===== src/rtl/mux_2_top.sv =====
// rtl/mux_2_top.sv - two-stage registered selector: a*b (sel=0) or {a,b} (sel=1)
// Optional MUX2_TOP_VALID_EN adds in_valid/out_valid tracking the 2-cycle pipeline.
module mux_2_top #(
   parameter int WIDTH = 6
) (
   input  logic                 clk,
   input  logic                 rst_n,
   input  logic [WIDTH-1:0]     a,
   input  logic [WIDTH-1:0]     b,
   input  logic                 sel,
   output logic [2*WIDTH-1:0]   out
`ifdef MUX2_TOP_VALID_EN
   ,
   input  logic                 in_valid,
   output logic                 out_valid
`endif
);

   localparam int LO = WIDTH / 2;
   localparam int HI = WIDTH - LO;

   logic [WIDTH+LO-1:0]   w_a_ext_lo;
   logic [WIDTH+LO-1:0]   w_b_lo_ext;
   logic [WIDTH+HI-1:0]   w_a_ext_hi;
   logic [WIDTH+HI-1:0]   w_b_hi_ext;
   logic [2*WIDTH-1:0]    w_pp_lo_wide;
   logic [2*WIDTH-1:0]    w_pp_hi_wide;
   logic [2*WIDTH-1:0]    w_product;

   logic [WIDTH-1:0]      r_a;
   logic [WIDTH-1:0]      r_b;
   logic                  r_sel;
   logic [WIDTH+LO-1:0]   r_pp_lo;
   logic [WIDTH+HI-1:0]   r_pp_hi;

   // Operands widened to the product width so the half products never truncate.
   assign w_a_ext_lo = {{LO{1'b0}}, a};
   assign w_b_lo_ext = {{WIDTH{1'b0}}, b[LO-1:0]};
   assign w_a_ext_hi = {{HI{1'b0}}, a};
   assign w_b_hi_ext = {{WIDTH{1'b0}}, b[WIDTH-1:LO]};

   always_ff @(posedge clk or negedge rst_n) begin
      if (!rst_n) begin
         r_a     <= '0;
         r_b     <= '0;
         r_sel   <= 1'b0;
         r_pp_lo <= '0;
         r_pp_hi <= '0;
      end else begin
         r_a     <= a;
         r_b     <= b;
         // Written as an if so an unknown sel falls back to product mode.
         if (sel) r_sel <= 1'b1;
         else     r_sel <= 1'b0;
         r_pp_lo <= w_a_ext_lo * w_b_lo_ext;
         r_pp_hi <= w_a_ext_hi * w_b_hi_ext;
      end
   end

   assign w_pp_lo_wide = {{HI{1'b0}}, r_pp_lo};
   assign w_pp_hi_wide = {{LO{1'b0}}, r_pp_hi};
   assign w_product    = w_pp_lo_wide + (w_pp_hi_wide << LO);

   always_ff @(posedge clk or negedge rst_n) begin
      if (!rst_n) begin
         out <= '0;
      end else if (r_sel) begin
         out <= {r_a, r_b};
      end else begin
         out <= w_product;
      end
   end

`ifdef MUX2_TOP_VALID_EN
   logic r_valid;

   always_ff @(posedge clk or negedge rst_n) begin
      if (!rst_n) begin
         r_valid   <= 1'b0;
         out_valid <= 1'b0;
      end else begin
         r_valid   <= in_valid;
         out_valid <= r_valid;
      end
   end
`endif

endmodule


===== config.mk =====
export PLATFORM = asap7
export DESIGN_NAME = mux_2_top
export DESIGN_NICKNAME = d
export VERILOG_FILES = /design/src/rtl/mux_2_top.sv
export SDC_FILE = /design/constraint.sdc
export NUM_CORES = 1
export LEC_CHECK = 0
export ABC_AREA = 1
export BUFFER_PORTS_ARGS = -buffer_cell BUFx2_ASAP7_75t_R
export CAP_MARGIN = 15
export CORE_ASPECT_RATIO = 1.4
export CORE_UTILIZATION = 55
export CORNER = TC
export DETAILED_ROUTE_END_ITERATION = 10
export GPL_TIMING_DRIVEN = 0
export PLACE_DENSITY = 0.76
export SKIP_CTS_REPAIR_TIMING = 1
export SLEW_MARGIN = 30
export SYNTH_ARGS = -nofsm -noshare
export SYNTH_HDL_FRONTEND = slang
export SYNTH_SLANG_ARGS = --single-unit

===== constraint.sdc =====
# times in ps, capacitances in fF
create_clock -name clk -period 300 [get_ports clk]
set_input_delay 15 -clock clk [delete_from_list [all_inputs] [get_ports clk]]
set_output_delay 15 -clock clk [all_outputs]
set_load 1 [all_outputs]

==> flow_metrics.env, run 1 <==
export IMPL_timing_final_crit_period_ps=306
export IMPL_grtUsageTotal=0.0634
export IMPL_r2r_end="out[8]$_DFF_PN0_"
export IMPL_outcome="finished with violations"
export IMPL_end_kind="flop"
export IMPL_pwr_share_clk=0.195
export IMPL_initial_core_util=0.573
export IMPL_drc=0
export IMPL_wl_m2_um=178
export IMPL_die_h_um=12.1
export IMPL_cp_slowest_cell="DFFASRHQNx1"
export IMPL_synthFlopType="DFFASRHQNx1"
export IMPL_grt_max_degree=44
export IMPL_drt_iter0_markers=23
export IMPL_clock_skew_final_ps=5.34
export IMPL_wirelength_um=537
export IMPL_yosysTopAreaCell="DFFASRHQNx1"
export IMPL_via_per_inst=5.18
export IMPL_synth_warnings=1
export IMPL_crit_fanout=3
export IMPL_switching_share=0.351
export IMPL_design_area_um2=49.1
export IMPL_clk_pin_slew_ps=37
export IMPL_rsz0062_at_grt="true"
export IMPL_dpl_hpwl_um=442
export IMPL_core_um2=69.3
export IMPL_worstPathBufferInverterCount=1
export IMPL_cap_violations=0
export IMPL_ys_seq_area_frac=0.410
export IMPL_power_switching_uw=157
export IMPL_max_freq_ghz=3.27
export IMPL_slew_headroom=0.427
export IMPL_peakVddDrop_mv=2.23
export IMPL_arrival_ps=340
export IMPL_clock_latency_ps=53
export IMPL_busiest_layer="M3"
export IMPL_antenna_violating_nets_post_route=0
export IMPL_violations="setup timing"
export IMPL_grt_m3_usage=0.142
export IMPL_final_cells=456
export IMPL_synth_seq_cells=43
export IMPL_wl_per_cell_um=1.18
export IMPL_fin_crit_sh=1.02
export IMPL_fillCellCount=389
export IMPL_clock_path_buffers=2
export IMPL_crit_type="flop to flop"
export IMPL_dieWidth_um=9.18
export IMPL_cts_sinks=43
export IMPL_cts_tree="done"
export IMPL_critical_path_top_delay_family="simple AND/OR/NAND/NOR gates"
export IMPL_p_comb_frac=0.403
export IMPL_first_global_vias=2232
export IMPL_yosysTopAreaCellShare=0.410
export IMPL_cp_required_ps=334
export IMPL_p_per_area_nw_per_um2=9110
export IMPL_hold_class="primary input to asynchronous set/reset pin"
export IMPL_htreeDepth=2
export IMPL_synth_area_top_cells="DFFASRHQNx1 41%, NAND2x1 7.5%, AND2x2 6.6%"
export IMPL_use_m4=0.0142
export IMPL_finalHoldWorstSlack_ps=1.39
export IMPL_first_pass_iters=2
export IMPL_dp_cells=410
export IMPL_diodes=0
export IMPL_grt_pass1_wl_um=930
export IMPL_grt_use_m2=0.125
export IMPL_leakagePower_nw=31.0
export IMPL_ios=27
export IMPL_syn_inst=270
export IMPL_vias=2362
export IMPL_syn_area_per_cell_um2=0.147
export IMPL_fin_ws_ps=-5.59
export IMPL_crit_path_cell_trace="NOR2x1, FAx1, INVx1, FAx1, OR3x1, NAND2x1, AND3x1, OAI21x1, OAI21x1"
export IMPL_worstReg2RegStart="r_pp_hi[0]$_DFF_PN0_"
export IMPL_setup_viol=1
export IMPL_worst_pin_slew_ps=183
export IMPL_cts_buffers=5
export IMPL_wl_m3_um=309
export IMPL_syn_cell_area_um2=39.7
export IMPL_slowest_delay_ps=69
export IMPL_power_frac_seq=0.402
export IMPL_areaGrowthSynthToFinish_pct=23.6
export IMPL_die_area_um2=111
export IMPL_setup_worst_path_start_class="flop"
export IMPL_p_int_uw=290
export IMPL_synth_cell_types=28
export IMPL_nNetsFinal=408
export IMPL_num_rows=36
export IMPL_rr_worst_depth=9
export IMPL_dpl_instance_area_um2=45.5
export IMPL_async_flop_share=1.00
export IMPL_cts_root_buf="BUFx2"
export IMPL_reg2reg_slack_ps=-6
export IMPL_maxSlewViolCount=0
export IMPL_m4_length_um=29
export IMPL_layout_drive_gt1_share=0.380
export IMPL_port_buffers=26
export IMPL_final_hold_viol_count=0
export IMPL_grt_overflow_total=0
export IMPL_gp_congestion=0.513
## layout make-up
type,count,area (µm²),area share
Multi-Input combinational cell,181,20.6,0.420
Sequential cell,43,16.3,0.332
Timing Repair Buffer,64,4.69,0.0957
Tap cell,72,2.10,0.0428
Tie cell,43,1.88,0.0383
Inverter,35,1.55,0.0315
Buffer,10,1.22,0.0250
Clock buffer,7,0.642,0.0131
Clock inverter,1,0.0875,0.00178
## layer usage
metal / up-vias / share of wire
M4: 17 / 0.054
M6: 0 / 0
M2: 1304 / 0.33
M1: 976 / -
M5: 0 / 0.037
M3: 65 / 0.58
M7: - / 0
## synthesized netlist by cell type, types with 2 or more instances
cell type,n
DFFASRHQNx1,43
INVx1,34
NAND2x1,34
AND2x2,30
AOI21x1,21
NOR2x1,20
OAI21x1,12
FAx1,10
XOR2x2,10
NAND2x2,7
BUFx6f,6
XNOR2x2,6
AO21x1,5
XOR2x1,5
AND3x1,4
MAJx2,4
OR2x2,3
OR3x1,3
BUFx2,2
NAND3x1,2
OA21x2,2
## how the worst max path moves through the flow
stage | cells after the start | start | endpoint
6_report | 9 | r_pp_hi[0]$_DFF_PN0_ | out[8]$_DFF_PN0_
5_1_grt | 9 | r_pp_lo[3]$_DFF_PN0_ | out[8]$_DFF_PN0_
4_1_cts | 9 | r_pp_lo[3]$_DFF_PN0_ | out[8]$_DFF_PN0_
3_5_place_dp | 8 | a[3] | r_pp_lo[8]$_DFF_PN0_
3_3_place_gp | 8 | a[3] | r_pp_lo[8]$_DFF_PN0_
2_1_floorplan | 9 | r_pp_hi[0]$_DFF_PN0_ | out[8]$_DFF_PN0_
## kinds of logic (layout without fill, tap and decap cells)
group	count (synthesis)	after routing	synth area share
adder cells (fa/ha/maj)	14	14	0.0646
other	1	43	0.00110
flip-flops	43	43	0.410
AND/OR/NAND/NOR	104	104	0.245
AO/OA/AOI/OAI	42	42	0.123
XOR/XNOR	21	21	0.0866
buffers and inverters	45	117	0.0698
## sequential cells by signal, summed over array words and instances, names as in the netlist
signal	count
r_pp_lo	9
r_a	6
r_sel	1
r_b	6
r_pp_hi	9
out	12
## cell usage in the layout (no fill, tap or decap)
cell type / netlist / layout
NAND2x2: 7 / 7
XOR2x2: 10 / 10
OR3x1: 3 / 3
BUFx2: 2 / 70
MAJx2: 4 / 4
INVx4: 0 / 1
NOR2x1: 20 / 20
OAI22x1: 1 / 1
XNOR2x2: 6 / 6
NAND2x1: 34 / 34
OAI21x1: 12 / 12
BUFx3: 1 / 3
NOR3x1: 1 / 1
BUFx10: 0 / 1
OA21x2: 2 / 2
BUFx4f: 1 / 1
AO31x2: 1 / 1
FAx1: 10 / 10
BUFx6f: 6 / 6
AND2x2: 30 / 30
INVx2: 1 / 1
INVx1: 34 / 34
TIEHIx1: 1 / 43
XOR2x1: 5 / 5
AO21x1: 5 / 5
DFFASRHQNx1: 43 / 43
OR2x2: 3 / 3
NAND3x1: 2 / 2
AOI21x1: 21 / 21
AND3x1: 4 / 4
## stage by stage
stage / setup slack [ps] / setup TNS, ps / utilization / total power [mW]
after floorplan: 10.1 / 0 / - / 0.326
after detailed placement: -28.7 / -75.6 / 0.657 / 0.355
after global placement: -29.3 / -70.4 / 0.657 / 0.352
after CTS: -8.26 / -8.26 / 0.668 / 0.439
final: -5.59 / -5.59 / 0.708 / 0.447
after global routing: -17.9 / -22.1 / 0.708 / 0.464
## power by group through the flow
| stage | Sequential (mW) | Combinational (mW) | Clock [mW] |
|---|---|---|---|
| 2_1_floorplan | 0.183 | 0.143 | 0 |
| 3_3_place_gp | 0.184 | 0.168 | 0 |
| 3_5_place_dp | 0.185 | 0.170 | 0 |
| 4_1_cts | 0.180 | 0.170 | 0.0885 |
| 5_1_grt | 0.181 | 0.191 | 0.0923 |
| 6_report | 0.180 | 0.180 | 0.0873 |
No activity file was read; power rests on OpenSTA's default activity.
==> run 2, diff against run 1 <==
- GPL_TIMING_DRIVEN: 0 -> unset
==> run 2 against run 1 <==
The run still ends with setup timing unresolved; design area down 1.3%; critical path depth unchanged; global-route usage up 0.082 points; sequential cell count unchanged; utilization down 0.95 points; final cell count down 0.66%; die area unchanged; non-clock buffer count down 3; clock power down 15%; wire length down 2.6%; worst hold slack better by 2.5 ps; clock skew down 0.74 ps; largest cell class unchanged; highest routed layer unchanged.
==> flow_metrics.env, run 2 (same netlist as run 1, synthesis figures left out) <==
export IMPL_final_hold_viol_count=0
export IMPL_violations="setup timing"
export IMPL_first_global_vias=2288
export IMPL_initial_core_util=0.573
export IMPL_rr_worst_depth=9
export IMPL_cts_root_buf="BUFx2"
export IMPL_clock_skew_final_ps=4.61
export IMPL_grt_overflow_total=0
export IMPL_hold_end="r_a[1]$_DFF_PN0_"
export IMPL_areaGrowthSynthToFinish_pct=21.9
export IMPL_peakVddDrop_mv=2.18
export IMPL_layout_drive_gt1_share=0.375
export IMPL_end_kind="flop"
export IMPL_nNetsFinal=405
export IMPL_die_h_um=12.1
export IMPL_setup_worst_path_start_class="flop"
export IMPL_p_per_area_nw_per_um2=8970
export IMPL_hold_path_depth=3
export IMPL_dpl_hpwl_um=444
export IMPL_outcome="finished with violations"
export IMPL_timing_final_crit_period_ps=301
export IMPL_port_buffers=26
export IMPL_fin_crit_sh=1.00
export IMPL_drc=0
export IMPL_grt_pass1_wl_um=950
export IMPL_slew_headroom=0.460
export IMPL_num_rows=36
export IMPL_fillCellCount=380
export IMPL_drt_iter0_markers=38
export IMPL_layout_commonest_cell="BUFx2"
export IMPL_cap_violations=0
export IMPL_r2r_end="out[8]$_DFF_PN0_"
export IMPL_clk_pin_slew_ps=37
export IMPL_arrival_ps=335
export IMPL_dieWidth_um=9.18
export IMPL_wirelength_um=523
export IMPL_cp_required_ps=334
export IMPL_leakagePower_nw=30.2
export IMPL_power_uw=434
export IMPL_cts_tree="done"
export IMPL_holdCritStartpoint="a[1]"
export IMPL_diodes=0
export IMPL_rsz0062_at_grt="true"
export IMPL_htreeDepth=2
export IMPL_fin_setup_tns_ps=-1.10
export IMPL_worstReg2RegStart="r_pp_hi[0]$_DFF_PN0_"
export IMPL_finalHoldWorstSlack_ps=3.86
export IMPL_reg2reg_slack_ps=-1
export IMPL_die_area_um2=111
export IMPL_seq_area_um2=16.3
export IMPL_wl_per_cell_um=1.15
export IMPL_via_per_inst=5.15
export IMPL_post_route_util=0.699
export IMPL_top_register="out"
export IMPL_crit_type="flop to flop"
export IMPL_largest_register_ffs=12
export IMPL_setup_viol=1
export IMPL_max_freq_ghz=3.32
export IMPL_grt_max_degree=44
export IMPL_dpl_instance_area_um2=45.6
export IMPL_design_area_um2=48.4
export IMPL_maxSlewViolCount=0
export IMPL_clock_path_buffers=2
export IMPL_top_regs="out: 12 flops, r_pp_hi: 9 flops, r_pp_lo: 9 flops"
export IMPL_cts_buffers=5
export IMPL_antenna_violating_nets_post_route=0
export IMPL_core_um2=69.3
export IMPL_first_pass_iters=2
export IMPL_gp_congestion=0.525
export IMPL_hold_class="primary input to flop"
export IMPL_cts_sinks=43
export IMPL_vias=2335
export IMPL_ios=27
export IMPL_fin_ws_ps=-1.10
export IMPL_grtUsageTotal=0.0643
export IMPL_final_cell_mix="61 x BUFx2, 43 x DFFASRHQNx1, 43 x TIEHIx1, 34 x NAND2x1, 34 x INVx1"
export IMPL_multi_input_area_um2=20.6
export IMPL_crit_fanout=3
export IMPL_clock_latency_ps=53
export IMPL_worst_pin_slew_ps=173
==> run 2: worst max-delay path by stage <==
stage | start | end | slack [ps] | cells after the start
global placement | r_pp_hi[0]$_DFF_PN0_ | out[8]$_DFF_PN0_ | 5 | 9
detailed placement | r_pp_hi[0]$_DFF_PN0_ | out[8]$_DFF_PN0_ | 0.2 | 9
CTS | r_pp_hi[0]$_DFF_PN0_ | out[8]$_DFF_PN0_ | -2 | 9
global route | r_pp_lo[3]$_DFF_PN0_ | out[8]$_DFF_PN0_ | -14 | 9
finish | r_pp_hi[0]$_DFF_PN0_ | out[8]$_DFF_PN0_ | -1 | 9
floorplan | r_pp_hi[0]$_DFF_PN0_ | out[8]$_DFF_PN0_ | 10 | 9
==> run 2: area by class of cell <==
class                      count  area share
multi-input combinational    181       0.425
sequential                    43       0.337
timing repair buffer          71       0.112
tap                           72      0.0434
tie                           43      0.0388
inverter                      35      0.0319
clock buffer                   6     0.00903
clock inverter                 2     0.00301
==> run 2: worst max-delay path, cell delays in order, from the launching register on <==
cell         delay (ps)
DFFASRHQNx1          69
NOR2x1               23
FAx1                 34
INVx1                23
FAx1                 25
OR3x1                38
NAND2x1              18
AND3x1               28
OAI21x1              12
OAI21x1              10
==> run 2: power breakdown <==
group / switching, mW / internal (mW)
sequential: 0.0129 / 0.167
combinational: 0.0919 / 0.0888
clock: 0.0511 / 0.0231
total: 0.156 / 0.278
==> run 2: per-layer routing <==
| layer | part of all wire | global-route usage | routed length (µm) |
|---|---|---|---|
| M7 | 0 | 0 | 0 |
| M6 | 0 | 0 | 0 |
| M5 | 0.033 | 0.0263 | 17 |
| M4 | 0.050 | 0.0124 | 26 |
| M3 | 0.58 | 0.150 | 305 |
| M2 | 0.33 | 0.121 | 174 |
==> run 2: stage by stage <==
step / cells / worst slack [ps]
3_5_place_dp: 415 / 0.220
2_1_floorplan: 312 / 10.1
5_1_grt: 453 / -13.9
6_report: 453 / -1.10
3_3_place_gp: 415 / 4.57
4_1_cts: 423 / -1.55
==> run 3, diff against run 2 <==
==> constraint.sdc (replaced) <==
# times in ps, capacitances in fF
create_clock -name clk -period 300 [get_ports clk]
set_input_delay 0 -clock clk [delete_from_list [all_inputs] [get_ports clk]]
set_output_delay 0 -clock clk [all_outputs]
set_load 1 [all_outputs]
==> run 3 against run 2 <==
Non-clock buffer count increased by 10; combinational power hardly changed; critical endpoint is now out[9]$_DFF_PN0_; clock-buffer cell count increased by 1; via count rose by 1.5%; critical path type unchanged; sequential power barely moved; the flow now finishes without violations; global-route usage shrank 0.22 points; worst hold slack improved by 1.7 ps; clock skew decreased by 0.55 ps.
==> flow_metrics.env, run 3 (same netlist as run 1, synthesis figures left out) <==
export IMPL_ios=27
export IMPL_core_um2=69.3
export IMPL_antenna_violating_nets_post_route=0
export IMPL_wl_per_cell_um=1.21
export IMPL_crit_fanout=3
export IMPL_grt_max_degree=44
export IMPL_power_uw=450
export IMPL_setup_worst_path_start_class="flop"
export IMPL_first_pass_iters=2
export IMPL_outcome="finished, final reports clean"
export IMPL_arrival_ps=333
export IMPL_post_route_util=0.710
export IMPL_gp_congestion=0.514
export IMPL_wirelength_um=558
export IMPL_reg2reg_slack_ps=5
export IMPL_critical_path_top_delay_family="flip-flops"
export IMPL_max_freq_ghz=3.39
export IMPL_peakVddDrop_mv=2.48
export IMPL_worstReg2RegStart="r_pp_hi[0]$_DFF_PN0_"
export IMPL_clock_skew_final_ps=4.06
export IMPL_timing_final_crit_period_ps=295
export IMPL_nNetsFinal=415
export IMPL_top_register="out"
export IMPL_port_buffers=26
export IMPL_fin_crit_sh=0.984
export IMPL_wl_m2_um=192
export IMPL_num_rows=36
export IMPL_cp_required_ps=338
export IMPL_slowest_delay_ps=70
export IMPL_via_per_inst=5.12
export IMPL_first_global_vias=2197
export IMPL_setup_viol=0
export IMPL_die_area_um2=111
export IMPL_diodes=0
export IMPL_drt_iter0_markers=36
export IMPL_hold_path_depth=4
export IMPL_hold_class="primary input to flop"
export IMPL_dpl_instance_area_um2=45.1
export IMPL_worstPathBufferInverterCount=2
export IMPL_cap_violations=0
export IMPL_die_h_um=12.1
export IMPL_final_cell_mix="76 x BUFx2, 43 x DFFASRHQNx1, 43 x TIEHIx1, 34 x NAND2x1, 34 x INVx1"
export IMPL_largest_register_ffs=12
export IMPL_rr_worst_depth=10
export IMPL_crit_type="flop to flop"
export IMPL_layout_drive_gt1_share=0.391
export IMPL_initial_core_util=0.573
export IMPL_cts_sinks=43
export IMPL_clock_latency_ps=53
export IMPL_hold_end="r_b[1]$_DFF_PN0_"
export IMPL_holdCritStartpoint="b[1]"
export IMPL_cts_root_buf="BUFx2"
export IMPL_worst_pin_slew_ps=107
export IMPL_final_hold_viol_count=0
export IMPL_grt_pass1_wl_um=918
export IMPL_leakagePower_nw=30.9
export IMPL_slew_headroom=0.666
export IMPL_drc=0
export IMPL_cp_slowest_cell="DFFASRHQNx1"
export IMPL_clk_pin_slew_ps=36
export IMPL_vias=2371
export IMPL_htreeDepth=2
export IMPL_fillCellCount=387
export IMPL_areaGrowthSynthToFinish_pct=23.9
export IMPL_grt_overflow_total=0
export IMPL_maxSlewViolCount=0
export IMPL_m4_length_um=22
export IMPL_dpl_hpwl_um=429
export IMPL_clock_path_buffers=2
export IMPL_crit_path_cell_trace="NOR2x1, FAx1, BUFx3, NOR2x1, NOR2x1, AOI21x1, AOI21x1, BUFx3, XOR2x2, AO21x1"
export IMPL_design_area_um2=49.2
export IMPL_dieWidth_um=9.18
export IMPL_end_kind="flop"
export IMPL_rsz0062_at_grt="true"
export IMPL_r2r_end="out[9]$_DFF_PN0_"
export IMPL_cts_tree="done"
export IMPL_cpMostUsedCell="NOR2x1"
export IMPL_cts_buffers=5
export IMPL_grtUsageTotal=0.0621
export IMPL_top_regs="out: 12 flops, r_pp_hi: 9 flops, r_pp_lo: 9 flops"
export IMPL_p_per_area_nw_per_um2=9150
export IMPL_layout_commonest_cell="BUFx2"
export IMPL_wl_m3_um=325
==> run 3: changes by cell type in the layout (fill, tap and decap cells not counted), sizes merged <==
cell	previous run	this run
INV	37	36
BUF	77	88
==> run 3: where the power goes <==
group	internal, mW	total, mW	switching (mW)	leakage [nW]
sequential	0.166	0.179	0.0128	7.54
combinational	0.0910	0.184	0.0927	22.5
clock	0.0358	0.0874	0.0516	0.819
total	0.293	0.450	0.157	30.9
==> run 3: final cells by class <==
cell class	count	area (µm²)	share of cell area
well taps	72	2.10	0.0427
clock inverters	1	0.0875	0.00178
repair buffers	81	6.07	0.123
flip-flops and latches	43	16.3	0.331
tie cells	43	1.88	0.0382
multi-input cells	181	20.6	0.419
clock buffers	7	0.642	0.0130
inverters	35	1.55	0.0314
==> run 3: how the worst max path moves through the flow <==
stage,endpoint,depth (start not counted),startpoint
6_report,out[9]$_DFF_PN0_,10,r_pp_hi[0]$_DFF_PN0_
5_1_grt,out[9]$_DFF_PN0_,10,r_pp_hi[0]$_DFF_PN0_
4_1_cts,out[8]$_DFF_PN0_,9,r_pp_hi[0]$_DFF_PN0_
3_5_place_dp,out[8]$_DFF_PN0_,9,r_pp_lo[3]$_DFF_PN0_
3_3_place_gp,out[8]$_DFF_PN0_,9,r_pp_hi[0]$_DFF_PN0_
2_1_floorplan,out[8]$_DFF_PN0_,9,r_pp_hi[0]$_DFF_PN0_
==> run 3: metal layers <==
metal | vias to the layer above | GRT usage | share of wire
M7 | - | 0 | 0
M3 | 63 | 0.140 | 0.58
M1 | 989 | - | -
M5 | 0 | 0.0252 | 0.030
M6 | 0 | 0 | 0
M4 | 14 | 0.0106 | 0.039
M2 | 1305 | 0.124 | 0.34
==> run 3: through the flow <==
step | hold slack (ps) | worst slack, ps | TNS (ps) | cells
floorplan | -21.2 | 10.1 | 0 | 312
global placement | 5.45 | 4.10 | 0 | 409
detailed placement | 5.62 | -0.501 | -0.501 | 409
CTS | -60.7 | -4.10 | -4.10 | 417
global route | 2.32 | -11.2 | -24.1 | 463
finish | 5.60 | 4.79 | 0 | 463
==> run 3: worst reg2reg max path, delay by kind of cell (launching register included) <==
family | cells | stage delay [ps]
flip-flops | 1 | 70
adder cells (fa/ha/maj) | 1 | 25
AND/OR/NAND/NOR | 3 | 51
AO/OA/AOI/OAI | 3 | 52
XOR/XNOR | 1 | 32
buffers and inverters | 2 | 51
